## config.mk

```make
export PLATFORM = asap7
export DESIGN_NAME = mips_mc_control
export DESIGN_NICKNAME = d
export VERILOG_FILES = /design/src/rtl/mips_mc_control.sv
export SDC_FILE = /design/constraint.sdc
export NUM_CORES = 1
export LEC_CHECK = 0
export BUFFER_PORTS_ARGS = -buffer_cell BUFx2_ASAP7_75t_R
export CORE_MARGIN = 1
export CORE_UTILIZATION = 45
export CORNER = TC
export DETAILED_ROUTE_END_ITERATION = 8
export PLACE_DENSITY = 0.71
export SLEW_MARGIN = 40
export SYNTH_ARGS = -nofsm -noshare
export SYNTH_HDL_FRONTEND = slang
export SYNTH_SLANG_ARGS = --single-unit
```

## constraint.sdc

```tcl
# times in ps, capacitances in fF
create_clock -name clk -period 480 [get_ports clk]
set_input_delay 48 -clock clk [delete_from_list [all_inputs] [get_ports clk]]
set_output_delay 48 -clock clk [all_outputs]
set_load 5 [all_outputs]
```

## src/rtl/mips_mc_control.sv

```systemverilog
// mips_mc_control: multi-cycle MIPS Moore control FSM with mem_ready stalls.
// Define MC_ADDI_EN to compile in the addi path (I_EXEC/I_WB); otherwise addi decodes as illegal.
module mips_mc_control (
    input  logic       clk,
    input  logic       rst_n,
    input  logic [5:0] opcode,
    input  logic       mem_ready,
    output logic       pc_write,
    output logic       pc_write_cond,
    output logic       i_or_d,
    output logic       mem_read,
    output logic       mem_write,
    output logic       ir_write,
    output logic       mem_to_reg,
    output logic       reg_dst,
    output logic       reg_write,
    output logic       alu_src_a,
    output logic [1:0] alu_src_b,
    output logic [1:0] pc_source,
    output logic [1:0] alu_op,
    output logic [3:0] state,
    output logic       instr_done,
    output logic       illegal_op
);
    localparam logic [5:0] OP_R    = 6'b000000;
    localparam logic [5:0] OP_LW   = 6'b100011;
    localparam logic [5:0] OP_SW   = 6'b101011;
    localparam logic [5:0] OP_BEQ  = 6'b000100;
    localparam logic [5:0] OP_J    = 6'b000010;
`ifdef MC_ADDI_EN
    localparam logic [5:0] OP_ADDI = 6'b001000;
`endif

    typedef enum logic [3:0] {
        FETCH     = 4'd0,
        DECODE    = 4'd1,
        MEM_ADDR  = 4'd2,
        MEM_READ  = 4'd3,
        MEM_WB    = 4'd4,
        MEM_WRITE = 4'd5,
        R_EXEC    = 4'd6,
        R_WB      = 4'd7,
        BRANCH    = 4'd8,
`ifdef MC_ADDI_EN
        I_EXEC    = 4'd10,
        I_WB      = 4'd11,
`endif
        JUMP      = 4'd9
    } state_t;

    state_t     r_state, w_next;
    logic [5:0] r_opcode;
    logic       w_pc_write, w_pc_write_cond, w_i_or_d, w_mem_read, w_mem_write, w_ir_write;
    logic       w_mem_to_reg, w_reg_dst, w_reg_write, w_alu_src_a, w_instr_done, w_illegal_op;
    logic [1:0] w_alu_src_b, w_pc_source, w_alu_op;

    always_ff @(posedge clk or negedge rst_n) begin
        if (!rst_n) begin
            r_state  <= FETCH;
            r_opcode <= '0;
        end else begin
            r_state <= w_next;
            if (r_state == DECODE) r_opcode <= opcode;
        end
    end

    always_comb begin
        w_next          = FETCH;
        w_pc_write      = 1'b0;
        w_pc_write_cond = 1'b0;
        w_i_or_d        = 1'b0;
        w_mem_read      = 1'b0;
        w_mem_write     = 1'b0;
        w_ir_write      = 1'b0;
        w_mem_to_reg    = 1'b0;
        w_reg_dst       = 1'b0;
        w_reg_write     = 1'b0;
        w_alu_src_a     = 1'b0;
        w_alu_src_b     = 2'b00;
        w_pc_source     = 2'b00;
        w_alu_op        = 2'b00;
        w_instr_done    = 1'b0;
        w_illegal_op    = 1'b0;
        case (r_state)
            FETCH: begin
                w_mem_read  = 1'b1;
                w_alu_src_b = 2'b01;
                w_ir_write  = mem_ready;
                w_pc_write  = mem_ready;
                w_next      = mem_ready ? DECODE : FETCH;
            end
            DECODE: begin
                // ALUOut captures PC + (imm << 2) so BRANCH can use it as target
                w_alu_src_b = 2'b11;
                if (opcode == OP_R) w_next = R_EXEC;
                else if (opcode == OP_LW || opcode == OP_SW) w_next = MEM_ADDR;
                else if (opcode == OP_BEQ) w_next = BRANCH;
                else if (opcode == OP_J) w_next = JUMP;
`ifdef MC_ADDI_EN
                else if (opcode == OP_ADDI) w_next = I_EXEC;
`endif
                else w_illegal_op = 1'b1;
            end
            MEM_ADDR: begin
                w_alu_src_a = 1'b1;
                w_alu_src_b = 2'b10;
                w_next      = (r_opcode == OP_SW) ? MEM_WRITE : MEM_READ;
            end
            MEM_READ: begin
                w_mem_read = 1'b1;
                w_i_or_d   = 1'b1;
                w_next     = mem_ready ? MEM_WB : MEM_READ;
            end
            MEM_WB: begin
                w_reg_write  = 1'b1;
                w_mem_to_reg = 1'b1;
                w_instr_done = 1'b1;
            end
            MEM_WRITE: begin
                w_mem_write  = 1'b1;
                w_i_or_d     = 1'b1;
                w_instr_done = mem_ready;
                w_next       = mem_ready ? FETCH : MEM_WRITE;
            end
            R_EXEC: begin
                w_alu_src_a = 1'b1;
                w_alu_op    = 2'b10;
                w_next      = R_WB;
            end
            R_WB: begin
                w_reg_write  = 1'b1;
                w_reg_dst    = 1'b1;
                w_instr_done = 1'b1;
            end
            BRANCH: begin
                w_alu_src_a     = 1'b1;
                w_alu_op        = 2'b01;
                w_pc_write_cond = 1'b1;
                w_pc_source     = 2'b01;
                w_instr_done    = 1'b1;
            end
            JUMP: begin
                w_pc_write   = 1'b1;
                w_pc_source  = 2'b10;
                w_instr_done = 1'b1;
            end
`ifdef MC_ADDI_EN
            I_EXEC: begin
                w_alu_src_a = 1'b1;
                w_alu_src_b = 2'b10;
                w_next      = I_WB;
            end
            I_WB: begin
                w_reg_write  = 1'b1;
                w_instr_done = 1'b1;
            end
`endif
            default: w_next = FETCH;
        endcase
    end

    // FETCH decodes to nonzero outputs, so everything is forced low while reset is held
    assign {pc_write, pc_write_cond, i_or_d, mem_read, mem_write, ir_write, mem_to_reg, reg_dst,
            reg_write, alu_src_a, alu_src_b, pc_source, alu_op, instr_done, illegal_op} =
           {18{rst_n}} & {w_pc_write, w_pc_write_cond, w_i_or_d, w_mem_read, w_mem_write,
            w_ir_write, w_mem_to_reg, w_reg_dst, w_reg_write, w_alu_src_a, w_alu_src_b,
            w_pc_source, w_alu_op, w_instr_done, w_illegal_op};
    assign state = rst_n ? r_state : 4'd0;
endmodule

```

After elaboration in Yosys (flattened, before gate mapping)
Index checks and enable logic that the tools add are counted.
{"block": "totals", "output_inout_bits": 22, "word_cells": 54, "reg_bits": 10, "in_bits": 9}
{"block": "classes", "muxes": 29, "eq_ne": 14, "n_reduce_logical": 8, "n_bitwise": 1}
{"op": "one-hot mux 4 bit (6 select lines)", "count": 1}
{"op": "two-way mux 4 bit", "count": 5}
{"op": "AND 18 bit", "count": 1}
{"op": "== test 6 bit, second input constant", "count": 3}
{"op": "== test 4 x 3 -> 1 bit, second input constant", "count": 4}
{"op": "two-way mux 1 bit", "count": 15}
{"op": "two-way mux 3 bit", "count": 3}
{"op": "== test 4 x 2 -> 1 bit, second input constant", "count": 2}
{"op": "== test 4 bit, second input constant", "count": 2}
{"op": "one-hot mux 2 bit (2 select lines)", "count": 2}
{"op": "== test 6 x 2 -> 1 bit, second input constant", "count": 1}
{"op": "== test 6 x 3 -> 1 bit, second input constant", "count": 1}
{"op": "zero test 6 bit", "count": 1}
{"op": "one-hot mux 2 bit (3 select lines)", "count": 1}
{"op": "OR reduction 2 bit", "count": 3}
{"op": "== test 4 x 1 -> 1 bit, second input constant", "count": 1}
{"op": "zero test 4 bit", "count": 1}
{"op": "one-hot mux 1 bit (2 select lines)", "count": 2}
{"op": "OR reduction 4 bit", "count": 1}
{"op": "OR reduction 3 bit", "count": 1}
{"op": "logical OR 1 bit", "count": 1}

Depth between registers and ports, before layout
Gate-level depths: netlist of run 1.
{"block": "logic_depth", "word_depth": 7, "ltp_mapped": 5, "depth_no_buf": 4}

Worst setup path after synthesis of run 1
OpenSTA, ideal clock, no wires.
{"block": "synth_timing", "path_type": "flip-flop to output port", "start": "reg r_state[3]", "end": "out alu_op[0]", "path_slack_ps": 220.2, "required_ps": 432.0, "arrival_ps": 211.8, "path_buffers": 1, "stages_incl_launch_ff": 5, "cell_sequence": "DFFASRHQNx1 INVx1 AND2x2 AND4x1 BUFx2"}
{"block": "synth_between", "elab_chain_cells": 3, "word_cells_on_any_way": 4, "classes_between": "eq/ne: 2; mux: 1; bitwise: 1"}
{"element": "from (decl)", "line": "51", "text": "state_t r_state, w_next;"}
{"element": "from (signal assigned)", "line": "62", "text": "r_state <= w_next;"}
{"element": "== test 4 bit or == test 4 x 3 -> 1 bit (tied branches)", "line": "84", "text": "case (r_state)"}
{"element": "one-hot mux 2 bit (2 select lines) *", "line": "84"}
{"element": "AND 18 bit *", "line": "165", "text": "{18{rst_n}} & {w_pc_write, w_pc_write_cond, w_i_or_d, w_mem_read, w_mem_write,"}
{"element": "to (decl)", "line": "20", "text": "output logic [1:0] alu_op,"}
Mark *: on every way between the ends. The rest lies on a longest branch, timed or not.

Worst setup path in the final report of run 1
{"block": "layout_timing", "start": "reg r_state[2]", "end": "out instr_done"}
{"block": "layout_between", "elab_chain_cells": 4, "word_cells_on_any_way": 8, "classes_between": "eq/ne: 5; mux: 1; bitwise: 1; reduce/logical: 1"}
{"element": "== test 4 bit or == test 4 x 3 -> 1 bit (tied branches)", "line": "84"}
{"element": "OR reduction 4 bit (no line)"}
{"element": "one-hot mux 1 bit (2 select lines) *", "line": "84"}
{"element": "AND 18 bit *", "line": "165"}
{"element": "to (decl)", "line": "22", "text": "output logic instr_done,"}
Marked as above.

==> impl_metrics.csv, run 1 <==
group,metric,value,unit
global_route,global_route_usage_over_all_layers,0.0642,
sta,rsz_0062_raised_after_global_routing,"no",
setup_path,timing.critical_path.required,432,ps
sta,clock.fmax,2980,MHz
sta,report.final.hold_viol_count,0,
logic_synthesis,post_synthesis_cell_type_count,25,
logic_synthesis,synthDominantCellAreaShare,0.311,
power_and_ir_drop,share_clk_of_total_power,0.168,
setup_path,data_arrival_critical_path,287,ps
logic_synthesis,avgSynthCellArea,0.118,um^2
detailed_routing,drt-pass1-iter-count,2,
setup_path,timing.setup.critical_path_class,"register to primary output",
sta,timing_max_transition_violations_final,0,
logic_synthesis,ys_seq_area_frac,0.311,
power_and_ir_drop,p_leak,12.9,nW
finish,fin_nets,148,
placed_design,place.gp.congestion,0.480,
power_and_ir_drop,combinationalPowerShare,0.492,
global_route,globalRoutem4Util,0.0246,
logic_synthesis,yosysTopAreaCell,"DFFASRHQNx1_ASAP7_75t_R",
logic_synthesis,yosys-top-cells-area,"DFFASRHQNx1_ASAP7_75t_R, AND2x2_ASAP7_75t_R, AND3x1_ASAP7_75t_R, AND4x1_ASAP7_75t_R, OA21x2_ASAP7_75t_R",
floorplan,std_cell_rows,18,
cts,insertion_delay,40,ps
logic_synthesis,postSynthCellCount,103,
cts,count_of_hold_buffers_inserted_by_post_cts_repair,0,
detailed_routing,routed_wirelength,258,um
cts,clock_pin_slew_on_the_worst_setup_and_hold_paths,20,ps
setup_path,reg2reg_slack,197,ps
floorplan,core-area,24.9,um^2
setup_path,startpoint_of_the_worst_register_to_register_path,"r_state[1]",
cts,cts_tree,"built",
floorplan,floorplan.initialDensity,0.489,
cts,clock_sinks,10,
detailed_routing,viasPerCell,6.05,
setup_path,reg2regPathDepth,4,
logic_synthesis,synth.cell_area,12.2,um^2
power_and_ir_drop,total_switching_power,53.5,uW
global_route,grt_util_m3,0.109,
finish,final_layout_size_suffix_gt1_frac,0.486,
cts,cts_root_buffer,"BUFx2_ASAP7_75t_R",
global_route,grt_pass1_wl,429,um
power_and_ir_drop,power.share.switching,0.404,
cts,maximum_count_of_clock_buffers_along_a_single_path,2,
global_route,grt-ovfl-total,0,
floorplan,floorplan.die.width,7.20,um
setup_path,worstPathMaxFanout,13,
sta,fin_worst_skew,2.18,ps
floorplan,die_y,7.20,um
sta,min_period_over_period,0.698,
global_route,grtUsagem2,0.150,
detailed_routing,dr.first_iter.drc_count,39,
cts,postCtsSetupBuffers,0,
power_and_ir_drop,power_density,8530,nW/um^2
setup_path,timing.critical_path.from_type,"register",
power_and_ir_drop,power_frac_seq,0.341,
cts,htree_num_levels,1,
detailed_routing,drtAntennaViolNets,0,
power_and_ir_drop,peakVddDrop,3390,uV
sta,timing.final.setup_violations,0,
status,run_status,"finished clean",
setup_path,reg2reg_to,"r_opcode[4]",
detailed_routing,route.vias.total,1053,
global_route,first_global_vias,990,
detailed_routing,drt_drc_violations_left,0,
hold_path,hold_class,"primary input to asynchronous set/reset pin",
run,cap_viol_max_count,0,
detailed_routing,routed_wirelength_normalized_by_instance_count,1.48,um
sta,finalCriticalPeriod,335,ps
logic_synthesis,yosysWarnings,1,
logic_synthesis,synth-seq-cells,10,
power_and_ir_drop,power.internal,78.8,uW
sta,relSlewSlack,0.630,
cts,ctsResizeCount,0,
global_route,maximum_number_of_pins_on_one_net_before_global_route_repair,20,
power_and_ir_drop,finalPower,132,uW
setup_path,worstSetupEndpointType,"primary output",
floorplan,io_pins,31,
sta,fin_tns_setup,0,ps
sta,timing_worst_slew_pin_value,118,ps
placed_design,input_output_buffers,30,
cts,cts_inserted_buffers,3,
global_route,grt.busiest_layer,"M2",
finish,area_growth,27.3,%
finish,antenna_cells_inserted,0,
finish,final_util,0.622,
floorplan,floorplan.die_area,51.9,um^2
placed_design,dp_hpwl,200,um
-- sequential cells by signal, indices dropped and copies added (netlist names) --
signal    cells
r_opcode      6
r_state       4
-- cells in the final DEF (no fill, tap or decap), types with 2 or more instances in the layout --
cell                     Yosys  final
BUFx2_ASAP7_75t_R            4     33
AND2x2_ASAP7_75t_R          18     18
AND3x1_ASAP7_75t_R          12     12
INVx1_ASAP7_75t_R           10     10
DFFASRHQNx1_ASAP7_75t_R     10     10
TIEHIx1_ASAP7_75t_R          1     10
AND4x1_ASAP7_75t_R           8      8
OA21x2_ASAP7_75t_R           7      7
AO21x1_ASAP7_75t_R           6      6
OR3x1_ASAP7_75t_R            4      4
NAND2x1_ASAP7_75t_R          4      4
XNOR2x2_ASAP7_75t_R          2      2
NOR2x1_ASAP7_75t_R           2      2
OA211x2_ASAP7_75t_R          2      2
-- metal layers --
metal	wire length, um	vias to the layer above
M4	23	26
M7	0	-
M1	-	411
M5	17	0
M2	101	547
M3	115	69
M6	0	0
-- logic make-up after synthesis --
group,Yosys count,synth area share
AO/OA/AOI/OAI,18,0.157
XOR/XNOR,3,0.0395
AND/OR/NAND/NOR,51,0.385
buffers and inverters,20,0.104
flip-flops,10,0.311
other,1,0.00359
-- through the flow --
step | hold WS, ps | std cells | instance area [um^2] | setup slack [ps]
final | 10.2 | 174 | 15.5 | 145
after global routing | 10.3 | 174 | 15.5 | 138
after CTS | 10.6 | 174 | 15.5 | 146
after detailed placement | 57.9 | 170 | 15.1 | 194
after global placement | 57.6 | 170 | 15.1 | 196
after floorplan | 26.8 | 112 | 12.6 | 220
-- power groups by stage --
stage | clock [mW] | combinational [mW] | sequential [mW]
3_3_place_gp | 0 | 0.0649 | 0.0453
3_5_place_dp | 0 | 0.0652 | 0.0457
6_report | 0.0222 | 0.0651 | 0.0451
4_1_cts | 0.0225 | 0.0654 | 0.0451
5_1_grt | 0.0234 | 0.0682 | 0.0459
2_1_floorplan | 0 | 0.0623 | 0.0406
-- cell usage after synthesis (all sizes together) --
cell type,number
NOR2,2
XOR2,1
OR5,1
OA211,2
OAI22,1
INV,12
OA21,7
AND2,18
TIEHI,1
XNOR2,2
AO21,6
AO33,1
OR4,1
OR3,4
DFFASRHQN,10
AO221,1
BUF,8
AND4,8
AND3,12
NAND2,4
NAND3,1
-- critical path, cell delays in order, from the launching register on --
cell	delay, ps
DFFASRHQNx1_ASAP7_75t_R	103
INVx3_ASAP7_75t_R	25
OA211x2_ASAP7_75t_R	44
OA21x2_ASAP7_75t_R	24
OA21x2_ASAP7_75t_R	23
BUFx2_ASAP7_75t_R	27
-- how the worst max path moves through the flow --
stage	start	to	slack (ps)	cells past startpoint
floorplan	r_state[3]	alu_op[0]	220	4
global placement	r_state[2]	instr_done	196	5
detailed placement	r_state[2]	instr_done	194	5
CTS	r_state[2]	instr_done	146	5
global route	r_state[2]	instr_done	138	5
finish	r_state[2]	instr_done	145	5
-- final cells by class --
| cell class | instances | area (um^2) |
|---|---|---|
| tap | 36 | 1.05 |
| clock buffer | 4 | 0.394 |
| fill | 173 | 9.42 |
| tie | 10 | 0.437 |
| multi-input combinational | 72 | 7.09 |
| timing repair buffer | 30 | 2.19 |
| sequential | 10 | 3.79 |
| inverter | 12 | 0.569 |
Note: power is estimated with default switching activity, not from simulation.
==> inputs of run 2 (changes only) <==
Clock period 480 ps to 310 ps, I/O delays scaled along.
==> run 2 against run 1 <==
Critical path depth down 1. Clock power up 50%. Sequential cell count unchanged. Final area up 2.2%. Via count down 0.57%. Non-clock buffer count up 4. Clock skew up 0.39 ps. Sequential power up 43%. Sequential share of layout area down 0.52 points. Combinational power up 69%.
==> impl_metrics.csv, run 2 (synthesis gave the netlist of run 1 again) <==
group,metric,value,unit
placed_design,place.detailed.instances,173,
setup_path,reg2regPathDepth,4,
setup_path,cp_num_cells,4,
floorplan,std_cell_rows,18,
finish,largest_register_ffs,6,
sta,finalCriticalPeriod,297,ps
placed_design,input_output_buffers,30,
cts,cts_root_buffer,"BUFx2_ASAP7_75t_R",
power_and_ir_drop,power_density,13100,nW/um^2
setup_path,timing.critical_path.from_type,"register",
finish,final_layout_size_suffix_gt1_frac,0.500,
detailed_routing,drt-pass1-iter-count,2,
global_route,grt-ovfl-total,0,
setup_path,worstSetupEndpointType,"primary output",
detailed_routing,routed_wirelength_normalized_by_instance_count,1.43,um
power_and_ir_drop,p_leak,13.5,nW
finish,biggestRegsByFlops,"r_opcode (6), r_state (4)",
sta,fin_tns_setup,0,ps
finish,largest-register,"r_opcode",
detailed_routing,drt_drc_violations_left,0,
global_route,first_global_vias,1000,
floorplan,floorplan.die_area,51.9,um^2
finish,fin_nets,152,
sta,timing_worst_slew_pin_value,95.9,ps
power_and_ir_drop,peakVddDrop,6550,uV
floorplan,floorplan.die.width,7.20,um
cts,htree_num_levels,1,
status,run_status,"finished clean",
cts,clock_sinks,10,
finish,fin_cells,178,
sta,report.final.hold_viol_count,0,
setup_path,timing.critical_path.required,279,ps
finish,layout_commonest_cell,"BUFx2_ASAP7_75t_R",
finish,area_growth,30.0,%
sta,timing_max_transition_violations_final,0,
finish,final.fill_count,158,
setup_path,startpoint_of_the_worst_register_to_register_path,"r_state[3]",
global_route,maximum_number_of_pins_on_one_net_before_global_route_repair,20,
detailed_routing,routed_wirelength,254,um
setup_path,cp_num_buf_inv,2,
setup_path,critPathCapture,"alu_op[0]",
sta,clock.fmax,3360,MHz
setup_path,worst_setup_path_startpoint,"r_state[3]",
sta,timing.final.setup_violations,0,
cts,maximum_count_of_clock_buffers_along_a_single_path,2,
detailed_routing,drtAntennaViolNets,0,
sta,rsz_0062_raised_after_global_routing,"no",
setup_path,critical_path.slowest_cell,"DFFASRHQNx1_ASAP7_75t_R",
finish,most-common-layout-cells,"BUFx2_ASAP7_75t_R, AND2x2_ASAP7_75t_R, AND3x1_ASAP7_75t_R",
sta,relSlewSlack,0.700,
cts,cts_tree,"built",
cts,clock_pin_slew_on_the_worst_setup_and_hold_paths,19,ps
setup_path,cpLargestDelayFamily,"flip-flops",
floorplan,io_pins,31,
detailed_routing,viasPerCell,5.88,
cts,insertion_delay,39,ps
setup_path,critical_path.max_stage_delay,89,ps
placed_design,place.gp.congestion,0.476,
sta,fin_worst_skew,2.57,ps
floorplan,core-area,24.9,um^2
setup_path,data_arrival_critical_path,266,ps
detailed_routing,dr.first_iter.drc_count,29,
cts,cts_inserted_buffers,3,
floorplan,floorplan.initialDensity,0.489,
detailed_routing,route.vias.total,1047,
setup_path,reg2reg_slack,42,ps
setup_path,timing.setup.critical_path_class,"register to primary output",
floorplan,die_y,7.20,um
placed_design,dp_hpwl,205,um
setup_path,reg2reg_to,"r_opcode[0]",
setup_path,worstPathMaxFanout,11,
setup_path,cp_cell_instances,"INVx1 > AND2x2 > AND4x1 > BUFx2",
finish,antenna_cells_inserted,0,
cts,ctsResizeCount,0,
global_route,grt_pass1_wl,434,um
sta,min_period_over_period,0.960,
hold_path,hold_class,"primary input to asynchronous set/reset pin",
run,cap_viol_max_count,0,
global_route,global_route_usage_over_all_layers,0.0639,
[run 2: cell count changes in the layout (fill, tap and decap cells not counted), sizes merged]
| cell | delta |
|---|---|
| BUF | +4 |
[run 2: layout make-up]
| type | instances | area [um^2] | share of cell area |
|---|---|---|---|
| repair buffers | 34 | 2.52 | 0.159 |
| multi-input cells | 72 | 7.09 | 0.447 |
| inverters | 12 | 0.569 | 0.0359 |
| flip-flops and latches | 10 | 3.79 | 0.239 |
| well taps | 36 | 1.05 | 0.0662 |
| tie cells | 10 | 0.437 | 0.0276 |
| clock buffers | 4 | 0.394 | 0.0248 |
[run 2: through the flow]
stage          power [mW]  hold slack, ps  setup WS [ps]  utilization  cell area (um^2)
3_5_place_dp        0.175            40.9           48.4        0.617              15.4
3_3_place_gp        0.174            40.3           52.4        0.617              15.4
6_report            0.208            10.8           12.5        0.636              15.8
2_1_floorplan       0.159            9.84           67.2            -              12.6
5_1_grt             0.216            10.7           4.16        0.636              15.8
4_1_cts             0.209            10.6           13.1        0.636              15.8
[run 2: worst min-delay path by stage]
stage                        endpoint  slack [ps]  cells after the start
after floorplan           r_opcode[0]          10                      0
after global placement     r_state[0]          40                      1
after detailed placement   r_state[0]          41                      1
after CTS                  r_state[0]          11                      2
after global routing       r_state[2]          11                      2
final                      r_state[3]          11                      2
[run 2: power breakdown]
part | switching (mW) | internal, mW
clock network | 0.0126 | 0.0206
logic | 0.0592 | 0.0508
registers | 0.0111 | 0.0536
[run 2: layer usage]
| layer | track usage | vias to the layer above | wire length [um] |
|---|---|---|---|
| M1 | - | 419 | - |
| M2 | 0.139 | 541 | 93 |
| M3 | 0.121 | 66 | 120 |
| M4 | 0.0336 | 21 | 27 |
| M5 | 0.0209 | 0 | 12 |
| M6 | 0 | 0 | 0 |
| M7 | 0 | - | 0 |
[run 2: timing repair]
| action | 4_1_cts | 5_1_grt |
|---|---|---|
| endpoints found under the hold margin | 10 | 0 |
| hold buffers | 1 | 0 |
| setup endpoints to repair | 0 | 0 |
| setup buffers | 0 | 0 |
==> inputs of run 3 (changes only) <==
Settings changed: ABC_AREA set to 1, CTS_BUF_LIST set to BUFx8_ASAP7_75t_R, PLACE_DENSITY 0.71 to 0.69, TNS_END_PERCENT set to 30.
==> run 3 against run 2 <==
Count of clock-buffer cells in the layout down 1. Global-route usage down 0.69 points. Power up 41%. Clock power up 38%. Critical path depth up 2. Setup slack worse by 5.0 ps. Register-to-register slack better by 11 ps. Sequential share of layout area down 3.4 points. Wire length up 2.0%. Sequential cell count unchanged. Critical path type unchanged.
==> impl_metrics.csv, run 3 <==
group,metric,value,unit
setup_path,worstPathMaxFanout,9,
sta,finalCriticalPeriod,302,ps
placed_design,input_output_buffers,30,
detailed_routing,drt_drc_violations_left,0,
logic_synthesis,postSynthCellCount,124,
floorplan,core-area,30.6,um^2
sta,timing_worst_slew_pin_value,89.1,ps
sta,min_period_over_period,0.976,
sta,final.setup.worst_slack,7.57,ps
setup_path,reg2reg_to,"r_state[2]",
logic_synthesis,synth_top_cells_by_count,"NOR2x1_ASAP7_75t_R, NAND2x1_ASAP7_75t_R, DFFASRHQNx1_ASAP7_75t_R, INVx1_ASAP7_75t_R",
finish,most-common-layout-cells,"NOR2x1_ASAP7_75t_R, BUFx2_ASAP7_75t_R, NAND2x1_ASAP7_75t_R",
sta,relSlewSlack,0.722,
logic_synthesis,synth.cell_area,14.8,um^2
logic_synthesis,post_synthesis_cell_type_count,25,
cts,htree_num_levels,1,
hold_path,hold_class,"primary input to asynchronous set/reset pin",
logic_synthesis,ys_seq_area_frac,0.256,
global_route,first_global_vias,1116,
global_route,global_route_usage_over_all_layers,0.0570,
cts,maximum_count_of_clock_buffers_along_a_single_path,2,
setup_path,reg2reg_slack,53,ps
floorplan,die_y,7.74,um
cts,clock_sinks,10,
floorplan,floorplan.die.width,7.74,um
sta,timing_max_transition_violations_final,0,
cts,cts_root_buffer,"BUFx8_ASAP7_75t_R",
global_route,grt-ovfl-total,0,
floorplan,floorplan.initialDensity,0.484,
placed_design,preCtsSetupSlack,49.7,ps
placed_design,place.gp.congestion,0.466,
logic_synthesis,yosys-top-cells-area,"DFFASRHQNx1_ASAP7_75t_R, NOR2x1_ASAP7_75t_R, NAND2x1_ASAP7_75t_R, OAI21x1_ASAP7_75t_R, AND3x1_ASAP7_75t_R",
setup_path,timing.critical_path.required,279,ps
sta,clock.fmax,3310,MHz
setup_path,reg2regPathDepth,8,
run,cap_viol_max_count,0,
logic_synthesis,yosysWarnings,1,
logic_synthesis,synth.most_common_cell,"NOR2x1_ASAP7_75t_R",
finish,final_layout_size_suffix_gt1_frac,0.358,
detailed_routing,drt-pass1-iter-count,2,
cts,insertion_delay,42,ps
floorplan,floorplan.die_area,59.9,um^2
detailed_routing,routed_wirelength,259,um
finish,largest-register,"r_opcode",
setup_path,data_arrival_critical_path,271,ps
cts,cts_inserted_buffers,3,
placed_design,dp_hpwl,218,um
floorplan,io_pins,31,
finish,largest_register_ffs,6,
logic_synthesis,yosysTopAreaCell,"DFFASRHQNx1_ASAP7_75t_R",
cts,ctsResizeCount,0,
detailed_routing,dr.first_iter.drc_count,7,
setup_path,timing.setup.critical_path_class,"register to primary output",
logic_synthesis,synthDominantCellAreaShare,0.256,
status,run_status,"finished clean",
cts,clock_pin_slew_on_the_worst_setup_and_hold_paths,11,ps
detailed_routing,viasPerCell,5.26,
logic_synthesis,synth-main-ff-cell,"DFFASRHQNx1_ASAP7_75t_R",
setup_path,worstSetupEndpointType,"primary output",
cts,count_of_hold_buffers_inserted_by_post_cts_repair,0,
sta,timing.final.setup_violations,0,
power_and_ir_drop,power_density,15900,nW/um^2
detailed_routing,drtAntennaViolNets,0,
setup_path,startpoint_of_the_worst_register_to_register_path,"r_state[0]",
finish,biggestRegsByFlops,"r_opcode (6), r_state (4)",
sta,report.final.hold_viol_count,0,
detailed_routing,routed_wirelength_normalized_by_instance_count,1.28,um
power_and_ir_drop,p_leak,15.0,nW
sta,fin_tns_setup,0,ps
finish,antenna_cells_inserted,0,
finish,area_growth,24.8,%
logic_synthesis,synth_async_sr_flop_share,1.00,
power_and_ir_drop,peakVddDrop,7580,uV
logic_synthesis,synth-seq-cells,10,
finish,layout_commonest_cell,"NOR2x1_ASAP7_75t_R",
global_route,grt_pass1_wl,447,um
setup_path,timing.critical_path.from_type,"register",
detailed_routing,route.vias.total,1062,
finish,fin_nets,173,
sta,fin_worst_skew,0.896,ps
cts,cts_tree,"built",
logic_synthesis,avgSynthCellArea,0.119,um^2
sta,rsz_0062_raised_after_global_routing,"no",
global_route,maximum_number_of_pins_on_one_net_before_global_route_repair,20,
floorplan,std_cell_rows,20,
==> run 3: changes by cell type after synthesis, sizes merged, moves of 3 or more <==
cell   change
NOR2      +35
OA21       -6
AND4       -8
OR3        -4
AOI21      +4
NAND2     +12
AND3       -3
AND2      -13
OAI21      +6
==> run 3: worst max-delay path, stage by stage (launching register included) <==
cell and delay, ps:
DFFASRHQNx1_ASAP7_75t_R 92, INVx2_ASAP7_75t_R 23, NOR2x2_ASAP7_75t_R 16, NAND2x1_ASAP7_75t_R 31, NOR2x1_ASAP7_75t_R 15, OA21x2_ASAP7_75t_R 25
BUFx2_ASAP7_75t_R 27
==> run 3: kinds of logic after synthesis <==
kind of cell / share of synthesized area
and+or+nand+nor: 0.482
AOI/OAI and AO/OA: 0.150
buffers and inverters: 0.109
other: 0.00295
DFF: 0.256
==> run 3: layer usage <==
layer	vias up	GRT usage	wire (um)
M1	452	-	-
M2	539	0.114	95
M3	53	0.122	124
M4	18	0.0266	28
M5	0	0.0136	11
M6	0	0	0
M7	-	0	0
==> run 3: worst max-delay path by stage <==
stage	from	end	cells after the start
floorplan	r_state[0]	alu_src_a	3
global route	r_state[3]	instr_done	6
detailed placement	r_state[0]	instr_done	5
CTS	r_state[0]	instr_done	5
global placement	r_state[0]	instr_done	5
finish	r_state[3]	instr_done	6
==> run 3: metrics by stage <==
step           hold WS (ps)  cells  total power, mW  cell area [um^2]   util
3_3_place_gp           45.7    197            0.243              17.8  0.581
4_1_cts               0.334    200            0.291              18.3  0.598
5_1_grt                1.21    202            0.306              18.5  0.604
6_report              0.185    202            0.294              18.5  0.604
3_5_place_dp           45.7    197            0.245              17.8  0.581
2_1_floorplan          9.84    133            0.231              15.2      -
==> run 3: final cells by class <==
type	count	area, um^2
Clock buffer	3	0.525
Fill cell	187	12.1
Inverter	14	0.758
Multi-Input combinational cell	92	9.36
Sequential cell	10	3.79
Tap cell	40	1.17
Tie cell	10	0.437
Timing Repair Buffer	33	2.45
==> run 3: what timing repair did <==
action                                  4_1_cts  5_1_grt
hold endpoints to repair                      0        0
endpoints found under the setup margin        0        3
setup buffers                                 0        2
==> run 3: report_power, final <==
| part | internal, mW | leakage [nW] | switching [mW] |
|---|---|---|---|
| registers | 0.0572 | 1.62 | 0.0219 |
| clock network | 0.0327 | 0.716 | 0.0130 |
| logic | 0.0660 | 12.7 | 0.103 |
